File: src/rtl/bcd_pkg.sv
// Shared types and constants for the sequential binary-to-BCD converter.
// Overflow saturation is built only when BCD_OVF_EN is defined.
package bcd_pkg;

    typedef logic [3:0] bcd_digit_t;

    localparam bcd_digit_t BCD_NINE    = 4'h9;
    localparam bcd_digit_t BCD_ADD3_TH = 4'h5;

    typedef enum logic [1:0] {
        S_IDLE,
        S_SHIFT,
        S_DONE
    } conv_state_t;

endpackage

File: src/rtl/bin_to_bcd_seq_if.sv
// Start/busy/done handshake bundle between the datapath and the converter.
// The Overflow signal exists only when BCD_OVF_EN is defined.
interface bin_to_bcd_seq_if #(
    parameter int BIN_W  = 7,
    parameter int DIGITS = 2
);

    logic                  Start;
    logic [BIN_W-1:0]      Bin;
    logic                  Busy;
    logic                  Done;
    logic [4*DIGITS-1:0]   Bcd;
`ifdef BCD_OVF_EN
    logic                  Overflow;

    modport master (
        output Start, Bin,
        input  Busy, Done, Bcd, Overflow
    );

    modport slave (
        input  Start, Bin,
        output Busy, Done, Bcd, Overflow
    );
`else
    modport master (
        output Start, Bin,
        input  Busy, Done, Bcd
    );

    modport slave (
        input  Start, Bin,
        output Busy, Done, Bcd
    );
`endif

endinterface

File: src/rtl/bcd_add3.sv
// One-digit double-dabble correction: add 3 to any digit of 5 or more.
// Inputs are legal BCD (0..9), so the result never exceeds 4'hC.
module bcd_add3
    import bcd_pkg::*;
(
    input  bcd_digit_t digit,
    output bcd_digit_t fixed
);

    assign fixed = (digit >= BCD_ADD3_TH) ? digit + 4'd3 : digit;

endmodule

File: src/rtl/bin_to_bcd_seq.sv
// Sequential double-dabble converter, one shift per clock, start/busy/done.
// With BCD_OVF_EN defined, out-of-range inputs saturate to all nines.
module bin_to_bcd_seq
    import bcd_pkg::*;
#(
    parameter int BIN_W  = 7,
    parameter int DIGITS = 2
) (
    input  logic               Clock,
    input  logic               Resetn,
    bin_to_bcd_seq_if.slave    bus
);

    localparam int DW = 4 * DIGITS;
    localparam int CW = $clog2(BIN_W + 1);

    conv_state_t      state;
    logic [BIN_W-1:0] bin_sr;
    logic [DW-1:0]    dig;
    logic [CW-1:0]    count;
    logic             busy;
    logic             done;
    logic [DW-1:0]    bcd;

    logic [DW-1:0]    fixed;
    logic [DW-1:0]    dig_next;
    logic [BIN_W-1:0] bin_next;
    logic             last;

    for (genvar i = 0; i < DIGITS; i++) begin : g_add3
        bcd_add3 u_add3 (
            .digit (dig[4*i +: 4]),
            .fixed (fixed[4*i +: 4])
        );
    end

    assign dig_next = {fixed[DW-2:0], bin_sr[BIN_W-1]};
    assign bin_next = {bin_sr[BIN_W-2:0], 1'b0};
    assign last     = (count == CW'(BIN_W - 1));

`ifdef BCD_OVF_EN
    logic ovf;
    logic ovf_next;
    logic overflow;

    // The bit leaving the top digit is a hundreds carry: sticky out-of-range.
    assign ovf_next     = ovf | fixed[DW-1];
    assign bus.Overflow = overflow;
`else
    logic carry_unused;

    assign carry_unused = fixed[DW-1];
`endif

    always_ff @(posedge Clock or negedge Resetn) begin
        if (!Resetn) begin
            state  <= S_IDLE;
            bin_sr <= '0;
            dig    <= '0;
            count  <= '0;
            busy   <= 1'b0;
            done   <= 1'b0;
            bcd    <= '0;
`ifdef BCD_OVF_EN
            ovf      <= 1'b0;
            overflow <= 1'b0;
`endif
        end else begin
            done <= 1'b0;
            unique case (state)
                S_IDLE: begin
                    if (bus.Start) begin
                        bin_sr <= bus.Bin;
                        dig    <= '0;
                        count  <= '0;
                        busy   <= 1'b1;
                        state  <= S_SHIFT;
`ifdef BCD_OVF_EN
                        ovf    <= 1'b0;
`endif
                    end
                end
                S_SHIFT: begin
                    bin_sr <= bin_next;
                    dig    <= dig_next;
                    count  <= count + 1'b1;
`ifdef BCD_OVF_EN
                    ovf    <= ovf_next;
`endif
                    if (last) begin
                        state <= S_DONE;
                        done  <= 1'b1;
`ifdef BCD_OVF_EN
                        bcd      <= ovf_next ? {DIGITS{BCD_NINE}}
                                             : dig_next;
                        overflow <= ovf_next;
`else
                        bcd <= dig_next;
`endif
                    end
                end
                S_DONE: begin
                    state <= S_IDLE;
                    busy  <= 1'b0;
                end
                default: begin
                    state <= S_IDLE;
                    busy  <= 1'b0;
                end
            endcase
        end
    end

    assign bus.Busy = busy;
    assign bus.Done = done;
    assign bus.Bcd  = bcd;

endmodule

File: src/flat_wrapper.sv
// flat-port wrapper written by rule: the top's interface ports become plain ports
module bin_to_bcd_seq_flat import bcd_pkg::*;
#(
    parameter int BIN_W  = 7,
    parameter int DIGITS = 2
)
  (Clock, Resetn, bus_Start, bus_Bin, bus_Busy, bus_Done, bus_Bcd);
  bin_to_bcd_seq_if #(.BIN_W(BIN_W), .DIGITS(DIGITS)) bus_i ();
  input  logic Clock;
  input  logic Resetn;
  input wire logic [$bits(bus_i.Start)-1:0] bus_Start;
  input wire logic [$bits(bus_i.Bin)-1:0] bus_Bin;
  output wire logic [$bits(bus_i.Busy)-1:0] bus_Busy;
  output wire logic [$bits(bus_i.Done)-1:0] bus_Done;
  output wire logic [$bits(bus_i.Bcd)-1:0] bus_Bcd;
  assign bus_i.Start = bus_Start;
  assign bus_i.Bin = bus_Bin;
  assign bus_Busy = bus_i.Busy;
  assign bus_Done = bus_i.Done;
  assign bus_Bcd = bus_i.Bcd;
  bin_to_bcd_seq #(.BIN_W(BIN_W), .DIGITS(DIGITS)) u_core (.Clock(Clock), .Resetn(Resetn), .bus(bus_i));
endmodule
File: config.mk
export PLATFORM = ihp-sg13g2
export DESIGN_NAME = bin_to_bcd_seq_flat
export DESIGN_NICKNAME = d
export VERILOG_FILES = /design/src/rtl/bcd_pkg.sv /design/src/rtl/bin_to_bcd_seq_if.sv /design/src/rtl/bcd_add3.sv /design/src/rtl/bin_to_bcd_seq.sv /design/src/flat_wrapper.sv
export SDC_FILE = /design/constraint.sdc
export NUM_CORES = 1
export LEC_CHECK = 0
export BUFFER_PORTS_ARGS = -buffer_cell sg13g2_buf_2
export CAP_MARGIN = 20
export CELL_PAD_IN_SITES_DETAIL_PLACEMENT = 1
export CELL_PAD_IN_SITES_GLOBAL_PLACEMENT = 2
export CORE_MARGIN = 25
export CORE_UTILIZATION = 41
export DETAILED_ROUTE_END_ITERATION = 10
export GPL_ROUTABILITY_DRIVEN = 1
export GPL_TIMING_DRIVEN = 1
export PLACE_DENSITY = 0.95
export SYNTH_ARGS = -nofsm -noshare
export SYNTH_HDL_FRONTEND = slang
export SYNTH_SLANG_ARGS = --single-unit
export TNS_END_PERCENT = 20
File: constraint.sdc
create_clock -name Clock -period 1.8 [get_ports Clock]
set_clock_uncertainty 0.2 [all_clocks]
set_input_delay 0.09 -clock Clock [delete_from_list [all_inputs] [get_ports Clock]]
set_output_delay 0.09 -clock Clock [all_outputs]
set_load 0.02 [all_outputs]
==> results of run 1 <==
[cell usage after synthesis]
master | number | area [um2]
nor3_2 | 1 | 16.3
a21oi_1 | 12 | 109
nor2_1 | 10 | 72.6
buf_2 | 3 | 27.2
mux2_2 | 2 | 39.9
buf_1 | 1 | 7.26
nand2b_2 | 1 | 14.5
a21o_1 | 1 | 12.7
buf_8 | 1 | 23.6
a22oi_1 | 7 | 75.9
nand2b_1 | 4 | 36.3
nor2b_1 | 3 | 27.2
dfrbpq_1 | 30 | 1470
inv_1 | 11 | 59.9
xnor2_1 | 1 | 14.5
and2_1 | 6 | 54.4
nor3_1 | 2 | 18.1
nand2_1 | 13 | 94.3
mux2_1 | 8 | 145
o21ai_1 | 19 | 172
nor2b_2 | 1 | 12.7
[flip-flops by register name, indices dropped and copies added, names as in the netlist]
register and flops:
u_core.bus.Bcd 8, u_core.bus.Done 1, u_core.state 2, u_core.count 3, u_core.bin_sr 7, u_core.dig 8, u_core.bus.Busy 1
[metal layers]
layer	part of all wire [%]	wire, um	global-route usage (%)
Metal5	0	0	0
Metal2	56	2610	11.6
Metal4	1.0	47	0
Metal3	43	1970	6.14
[critical path, stage by stage]
cell and delay (ns):
dlygate4sd3_1 0.36, buf_2 0.08, o21ai_1 0.13, buf_1 0.19, nand2_1 0.08, o21ai_1 0.04, dlygate4sd3_1 0.37
[metrics by stage]
step | total power, mW | hold WS [ns] | setup slack (ns) | area (um2)
global route | 2.64 | 0.103 | 0.256 | 3000
CTS | 2.51 | 0.0907 | 0.362 | 3000
global placement | 2.10 | 0.0700 | 0.500 | 2690
detailed placement | 2.14 | 0.0733 | 0.480 | 2690
finish | 2.48 | 0.0895 | 0.364 | 3000
floorplan | 1.91 | -0.0130 | 0.734 | 2500
[power by group through the flow]
stage               logic (mW)  registers (mW)  clock network, mW
floorplan                0.455            1.45                  0
global placement         0.667            1.43                  0
detailed placement       0.696            1.45                  0
CTS                      0.716            1.44              0.354
global route             0.788            1.47              0.382
finish                   0.705            1.43              0.344
[cell usage in the layout (no fill, tap or decap)]
| cell | n |
|---|---|
| inv_1 | 13 |
| nor2b_2 | 1 |
| dlygate4sd3_1 | 10 |
| nand2b_2 | 1 |
| nor2_1 | 10 |
| mux2_2 | 2 |
| buf_1 | 9 |
| a21oi_1 | 12 |
| nor2b_1 | 3 |
| buf_4 | 9 |
| nand2_1 | 13 |
| a21o_1 | 1 |
| nor3_2 | 1 |
| nor3_1 | 2 |
| nand2b_1 | 4 |
| dfrbpq_1 | 30 |
| buf_2 | 20 |
| a22oi_1 | 7 |
| and2_1 | 6 |
| mux2_1 | 8 |
| o21ai_1 | 19 |
| xnor2_1 | 1 |
[worst min-delay path by stage]
stage,startpoint,end
after global placement,bus_Bin[0],u_core.bin_sr[0]$_DFFE_PN0P_
after global routing,u_core.bin_sr[2]$_DFFE_PN0P_,u_core.bin_sr[2]$_DFFE_PN0P_
after detailed placement,bus_Bin[0],u_core.bin_sr[0]$_DFFE_PN0P_
after CTS,u_core.bin_sr[2]$_DFFE_PN0P_,u_core.bin_sr[2]$_DFFE_PN0P_
after floorplan,Resetn,u_core.bin_sr[0]$_DFFE_PN0P_
final,u_core.bin_sr[2]$_DFFE_PN0P_,u_core.bin_sr[2]$_DFFE_PN0P_
[logic make-up after synthesis]
group           after synthesis
xor+xnor                      1
flops                        30
buf+inv                      16
mux                          10
compound gates               39
simple gates                 41
[final cells by class]
cell class / count / area [um2] / area share (%)
clock inverters: 2 / 10.9 / 0.363
flip-flops and latches: 30 / 1470 / 49.0
multi-input cells: 91 / 916 / 30.6
repair buffers: 39 / 410 / 13.7
clock buffers: 9 / 131 / 4.36
inverters: 11 / 59.9 / 2.00
[what timing repair did]
item | in CTS | in global routing
setup buffers | 0 | 0
hold buffers | 10 | 0
endpoints found under the setup margin | 0 | 0
hold endpoints to repair | 14 | 0
==> results.md, run 1 <==
- Status: finished, final reports clean
- Fin nets: 192
- Period minus WS final: 1.44 ns
- RSZ-0062 raised after global routing: no
- Worst Path Arrival: 1.34 ns
- Final RePlAce weighted congestion: 0.510
- Initial antenna violation count: 0
- Register bit count reported by yosys: 30
- Largest net degree at the start of global routing: 9
- Leakage Power: 177 nW
- DRT iter0 DRCs: 36
- Routed WL per cell: 25.5 um
- Part of the power in registers: 57.7%
- CTS root buf: buf_4
- Total routed wirelength: 4630 um
- GR Overflow Total: 0
- Cts bufs inserted: 9
- Post-synthesis simple-gate area fraction: 13.8%
- Cell Int Power: 1.80 mW
- Unique masters post-synth: 21
- Worst skew pair latency: 0.22 ns
- PwrDens: 828 nW/um2
- Final period utilization: 79.8%
- Switch share: 27.4%
- Hold Crit Class: reg2reg
- Seq/Total Area, Yosys: 58.7%
- Port Buffer Count: 19
- Post-Route Setup TNS: 0 ns
- Vias in the first global route: 1,174
- Die height: 128 um
- Compound-cell area share of the yosys netlist: 14.8%
- Worst vdd ir: 3.51 mV
- Post-route ant nets: 0
- Worst Path Class, Setup: in2reg
- Max Fclk: 696 MHz
- YS warnings: 1
- CP endpoint: u_core.bin_sr[0]$_DFFE_PN0P_
- Mapped Nets: 147
- Die ar.: 16,400 um2
- Slew of the pin with the lowest slew margin: 0.279 ns
- Final core utilization: 51.3%
- Proportion of layout cells with a drive suffix above 1: 18.7%
- GRT Util Overall: 4.27%
- XOR/XNOR share of the synthesized area: 0.580%
- Final setup vio count: 0
- Worst reg2reg setup slack: 0.37 ns
- Row count: 20
- DR pass1 iterations: 4
- Ant diodes: 0
- CP required: 1.71 ns
- Max_slew headroom: 88.9%
- Clk pin slew, worst setup/hold paths: 0.04 ns
- Vias per cell: 5.86
- DP HPWL: 3460 um
- # resized after CTS: 0
- Layout area overhead: 19.7%
- R2r startpoint: u_core.state[1]$_DFFE_PN0P_
- P_sw: 0.679 mW
- First-pass GRT wire length: 7380 um
- Gate power share: 28.4%
- Tapcell Cnt: 0
- Hold Path Depth: 2
- Chip Width: 128 um
- Post-placement cell count: 161
- Max-fanout violation count: 0
- Starting Density: 42.9%
- Io pins: 20
- Peak fanout along the critical path: 8
- Post-synthesis mux area share: 7.39%
- Clock power frac: 13.9%
- Final cell count without fillers: 182
- CTS H-tree depth: 3
- Via count: 1,067
- # fillers: 392
- # clock sinks: 30
- Crit path launch type: input pin
- Max Slew Vio Count: 0
- CP startpoint: bus_Start
- Final hold viol count: 0
- Max-cap violations: 0
- Synth Instances: 137
- TritonCTS clock tree: done
- Post-route DRC: 0
- Core area: 5840 um2
- Clock Tree Buf Depth: 2
- Worst R2R Path Depth: 6
- Syn avg cell area: 18.3 um2
- CP endpoint kind: flip-flop
- Mapped Area: 2500 um2
- Largest family of logic cells by synthesized area: compound AO/OA/AOI/OAI gates
- Reg2reg end: u_core.bin_sr[0]$_DFFE_PN0P_
(Power assumes the default switching activity.)
==> run 2: changes to the inputs <==
- ABC_AREA: not set -> 1
- CORE_UTILIZATION: 41 -> 33
- PLACE_DENSITY: 0.95 -> 0.85
- clock period: 1.8 -> 1.3 ns (I/O delays scaled with it)
==> run 2 against run 1 <==
Critical path depth shrank 1. Synthesized cell count increased by 9.5%. Via count up 3.5%. Synthesized area down 2.2%. Combinational power rose by 66%. Die area is 13% higher. Sequential share of layout area is 0.21 points higher. Critical path type is now reg2reg. Hold slack better by 0.0077 ns. Register-to-register slack got worse by 0.24 ns. Design area shrank 0.42%. Sequential power grew 39%. Clock power rose by 38%.
==> results.md, run 2 <==
- Row count: 22
- Peak fanout along the critical path: 7
- Total routed wirelength: 5030 um
- CTS root buf: buf_4
- YS warnings: 1
- Cell Int Power: 2.55 mW
- Clock Tree Buf Depth: 2
- Synth area leader: dfrbpq_1
- Switch share: 29.9%
- # resized after CTS: 0
- DP HPWL: 3730 um
- Final core utilization: 42.0%
- Post-synth top area share: 60.0%
- Max Fclk: 854 MHz
- Tot Pwr: 3.64 mW
- Final cell count without fillers: 199
- Port Buffer Count: 19
- GRT Util Overall: 4.07%
- FF+latch area: 1470 um2
- Vias per cell: 5.55
- DR pass1 iterations: 4
- Initial antenna violation count: 0
- Top FF cell, synth: dfrbpq_1
- Most frequent cell after synthesis: nand2_1
- Vias in the first global route: 1,212
- Mapped Nets: 160
- Slew of the pin with the lowest slew margin: 0.219 ns
- Hold Crit Class: reg2reg
- TritonCTS clock tree: done
- Most frequent cells in the layout: nand2_1 (40), dfrbpq_1 (30), inv_1 (24)
- Unique masters post-synth: 16
- Ant diodes: 0
- Synth Instances: 150
- Max-cap violations: 0
- Max_slew headroom: 91.3%
- PwrDens: 1220 nW/um2
- GR Overflow Total: 0
- Proportion of layout cells with a drive suffix above 1: 17.6%
- Starting Density: 34.5%
- Chip Width: 136 um
- Mapped Area: 2450 um2
- Leakage Power: 255 nW
- Layout area overhead: 21.9%
- Post-placement cell count: 177
- Post-route ant nets: 0
- CTS H-tree depth: 3
- Status: finished, final reports clean
- DRT iter0 DRCs: 61
- Largest cells by area after synthesis: dfrbpq_1 (60%), nand2_1 (12%), a21oi_1 (5.6%)
- Post-route DRC: 0
- Gate power share: 32.2%
- Max-fanout violation count: 0
- Via count: 1,104
- Final hold viol count: 0
- Worst Path Class, Setup: reg2reg
- Max Slew Vio Count: 0
- Clk pin slew, worst setup/hold paths: 0.04 ns
- Register bit count reported by yosys: 30
- Final RePlAce weighted congestion: 0.460
- Top post-synthesis cells by count: nand2_1 (40), dfrbpq_1 (30), inv_1 (22)
- Multi-input logic area: 791 um2
- Core area: 7110 um2
- Commonest non-fill, non-tap cell in the layout: nand2_1
- Worst Path Arrival: 1.07 ns
- CP required: 1.20 ns
- Worst vdd ir: 4.80 mV
- Crit path launch type: flip-flop
- Syn avg cell area: 16.3 um2
- Post-Route Setup TNS: 0 ns
- P_sw: 1.09 mW
- Final period utilization: 90.1%
- First-pass GRT wire length: 7870 um
- CP endpoint kind: flip-flop
- Cts bufs inserted: 9
- Fin nets: 209
- Routed WL per cell: 25.3 um
- Worst skew pair latency: 0.22 ns
- Seq/Total Area, Yosys: 60.0%
- Die height: 136 um
- Clock power frac: 13.0%
- Die ar.: 18,500 um2
- Io pins: 20
- Worst reg2reg setup slack: 0.13 ns
- Part of the power in registers: 54.8%
- RSZ-0062 raised after global routing: no
- Largest net degree at the start of global routing: 9
- Tapcell Cnt: 0
- # clock sinks: 30
- Final setup vio count: 0
- # fillers: 496
- Period minus WS final: 1.17 ns
## run 2: cell types whose count changed after synthesis, moves of 3 or more
cell and change:
a21oi_1 +3, and2_1 -6, inv_1 +11, mux2_1 -6
nand2_1 +27, nand2b_1 -4, nand3_1 +4, nor2_1 -4
o21ai_1 -8
## run 2: kinds of logic after synthesis
group	after synthesis	synth area share [%]
DFF	30	60.0
buffers and inverters	29	7.70
and+or+nand+nor	54	16.7
AOI/OAI and AO/OA	32	12.3
xor gates and xnor gates	3	1.78
muxes	2	1.48
## run 2: layout make-up
cell class	count	area share, %
clock buffers	9	4.38
clock inverters	2	0.365
inverters	24	4.50
multi-input cells	91	26.5
flip-flops and latches	30	49.2
repair buffers	43	15.0
## run 2: what timing repair did
action / CTS / global route
setup buffers: 0 / 2
endpoints found under the hold margin: 12 / 0
setup endpoints to repair: 0 / 4
hold buffers: 9 / 0
## run 2: critical path, cell delays in order (launching register included)
cell and delay (ns):
dfrbpq_1 0.22, inv_2 0.05, nor2_2 0.05, buf_1 0.15, buf_1 0.20, a21oi_1 0.11, a21oi_1 0.07
## run 2: path summary, 6_finish.rpt
check / endpoint / startpoint / depth (start not counted)
setup / recovery: u_core.count[2]$_DFFE_PN0P_ / u_core.state[0]$_DFFE_PN0P_ / 6
setup reg to reg: u_core.count[2]$_DFFE_PN0P_ / u_core.state[0]$_DFFE_PN0P_ / 6
min in group asynchronous: u_core.bin_sr[3]$_DFFE_PN0P_ / Resetn / 2
hold / removal: u_core.count[2]$_DFFE_PN0P_ / u_core.count[2]$_DFFE_PN0P_ / 1
max in group asynchronous: u_core.bus.Bcd[1]$_DFFE_PN0P_ / Resetn / 3
hold reg to reg: u_core.count[2]$_DFFE_PN0P_ / u_core.count[2]$_DFFE_PN0P_ / 1
## run 2: routing by layer
| layer | vias up | GRT usage (%) | part of all wire (%) | wire length (um) |
|---|---|---|---|---|
| Metal2 | 494 | 10.7 | 58 | 2930 |
| Metal4 | 0 | 0 | 0.32 | 16 |
| Metal5 | - | 0 | 0 | 0 |
| Metal1 | 604 | - | - | - |
| Metal3 | 6 | 6.11 | 41 | 2080 |
## run 2: power groups by stage
stage | Clock, mW | Sequential, mW | Combinational, mW
after floorplan | 0 | 2.04 | 0.697
after CTS | 0.487 | 2.00 | 1.17
after global placement | 0 | 1.99 | 1.07
after detailed placement | 0 | 2.00 | 1.15
after global routing | 0.532 | 2.03 | 1.32
final | 0.474 | 1.99 | 1.17
## run 2: metrics by stage
step | hold WS (ns) | setup WS [ns] | cell area, um2
finish | 0.0972 | 0.128 | 2980
global route | 0.123 | 0.0357 | 2980
CTS | 0.0974 | 0.0399 | 2970
detailed placement | 0.0723 | 0.108 | 2680
global placement | 0.0468 | 0.160 | 2680
floorplan | -0.0380 | 0.292 | 2450
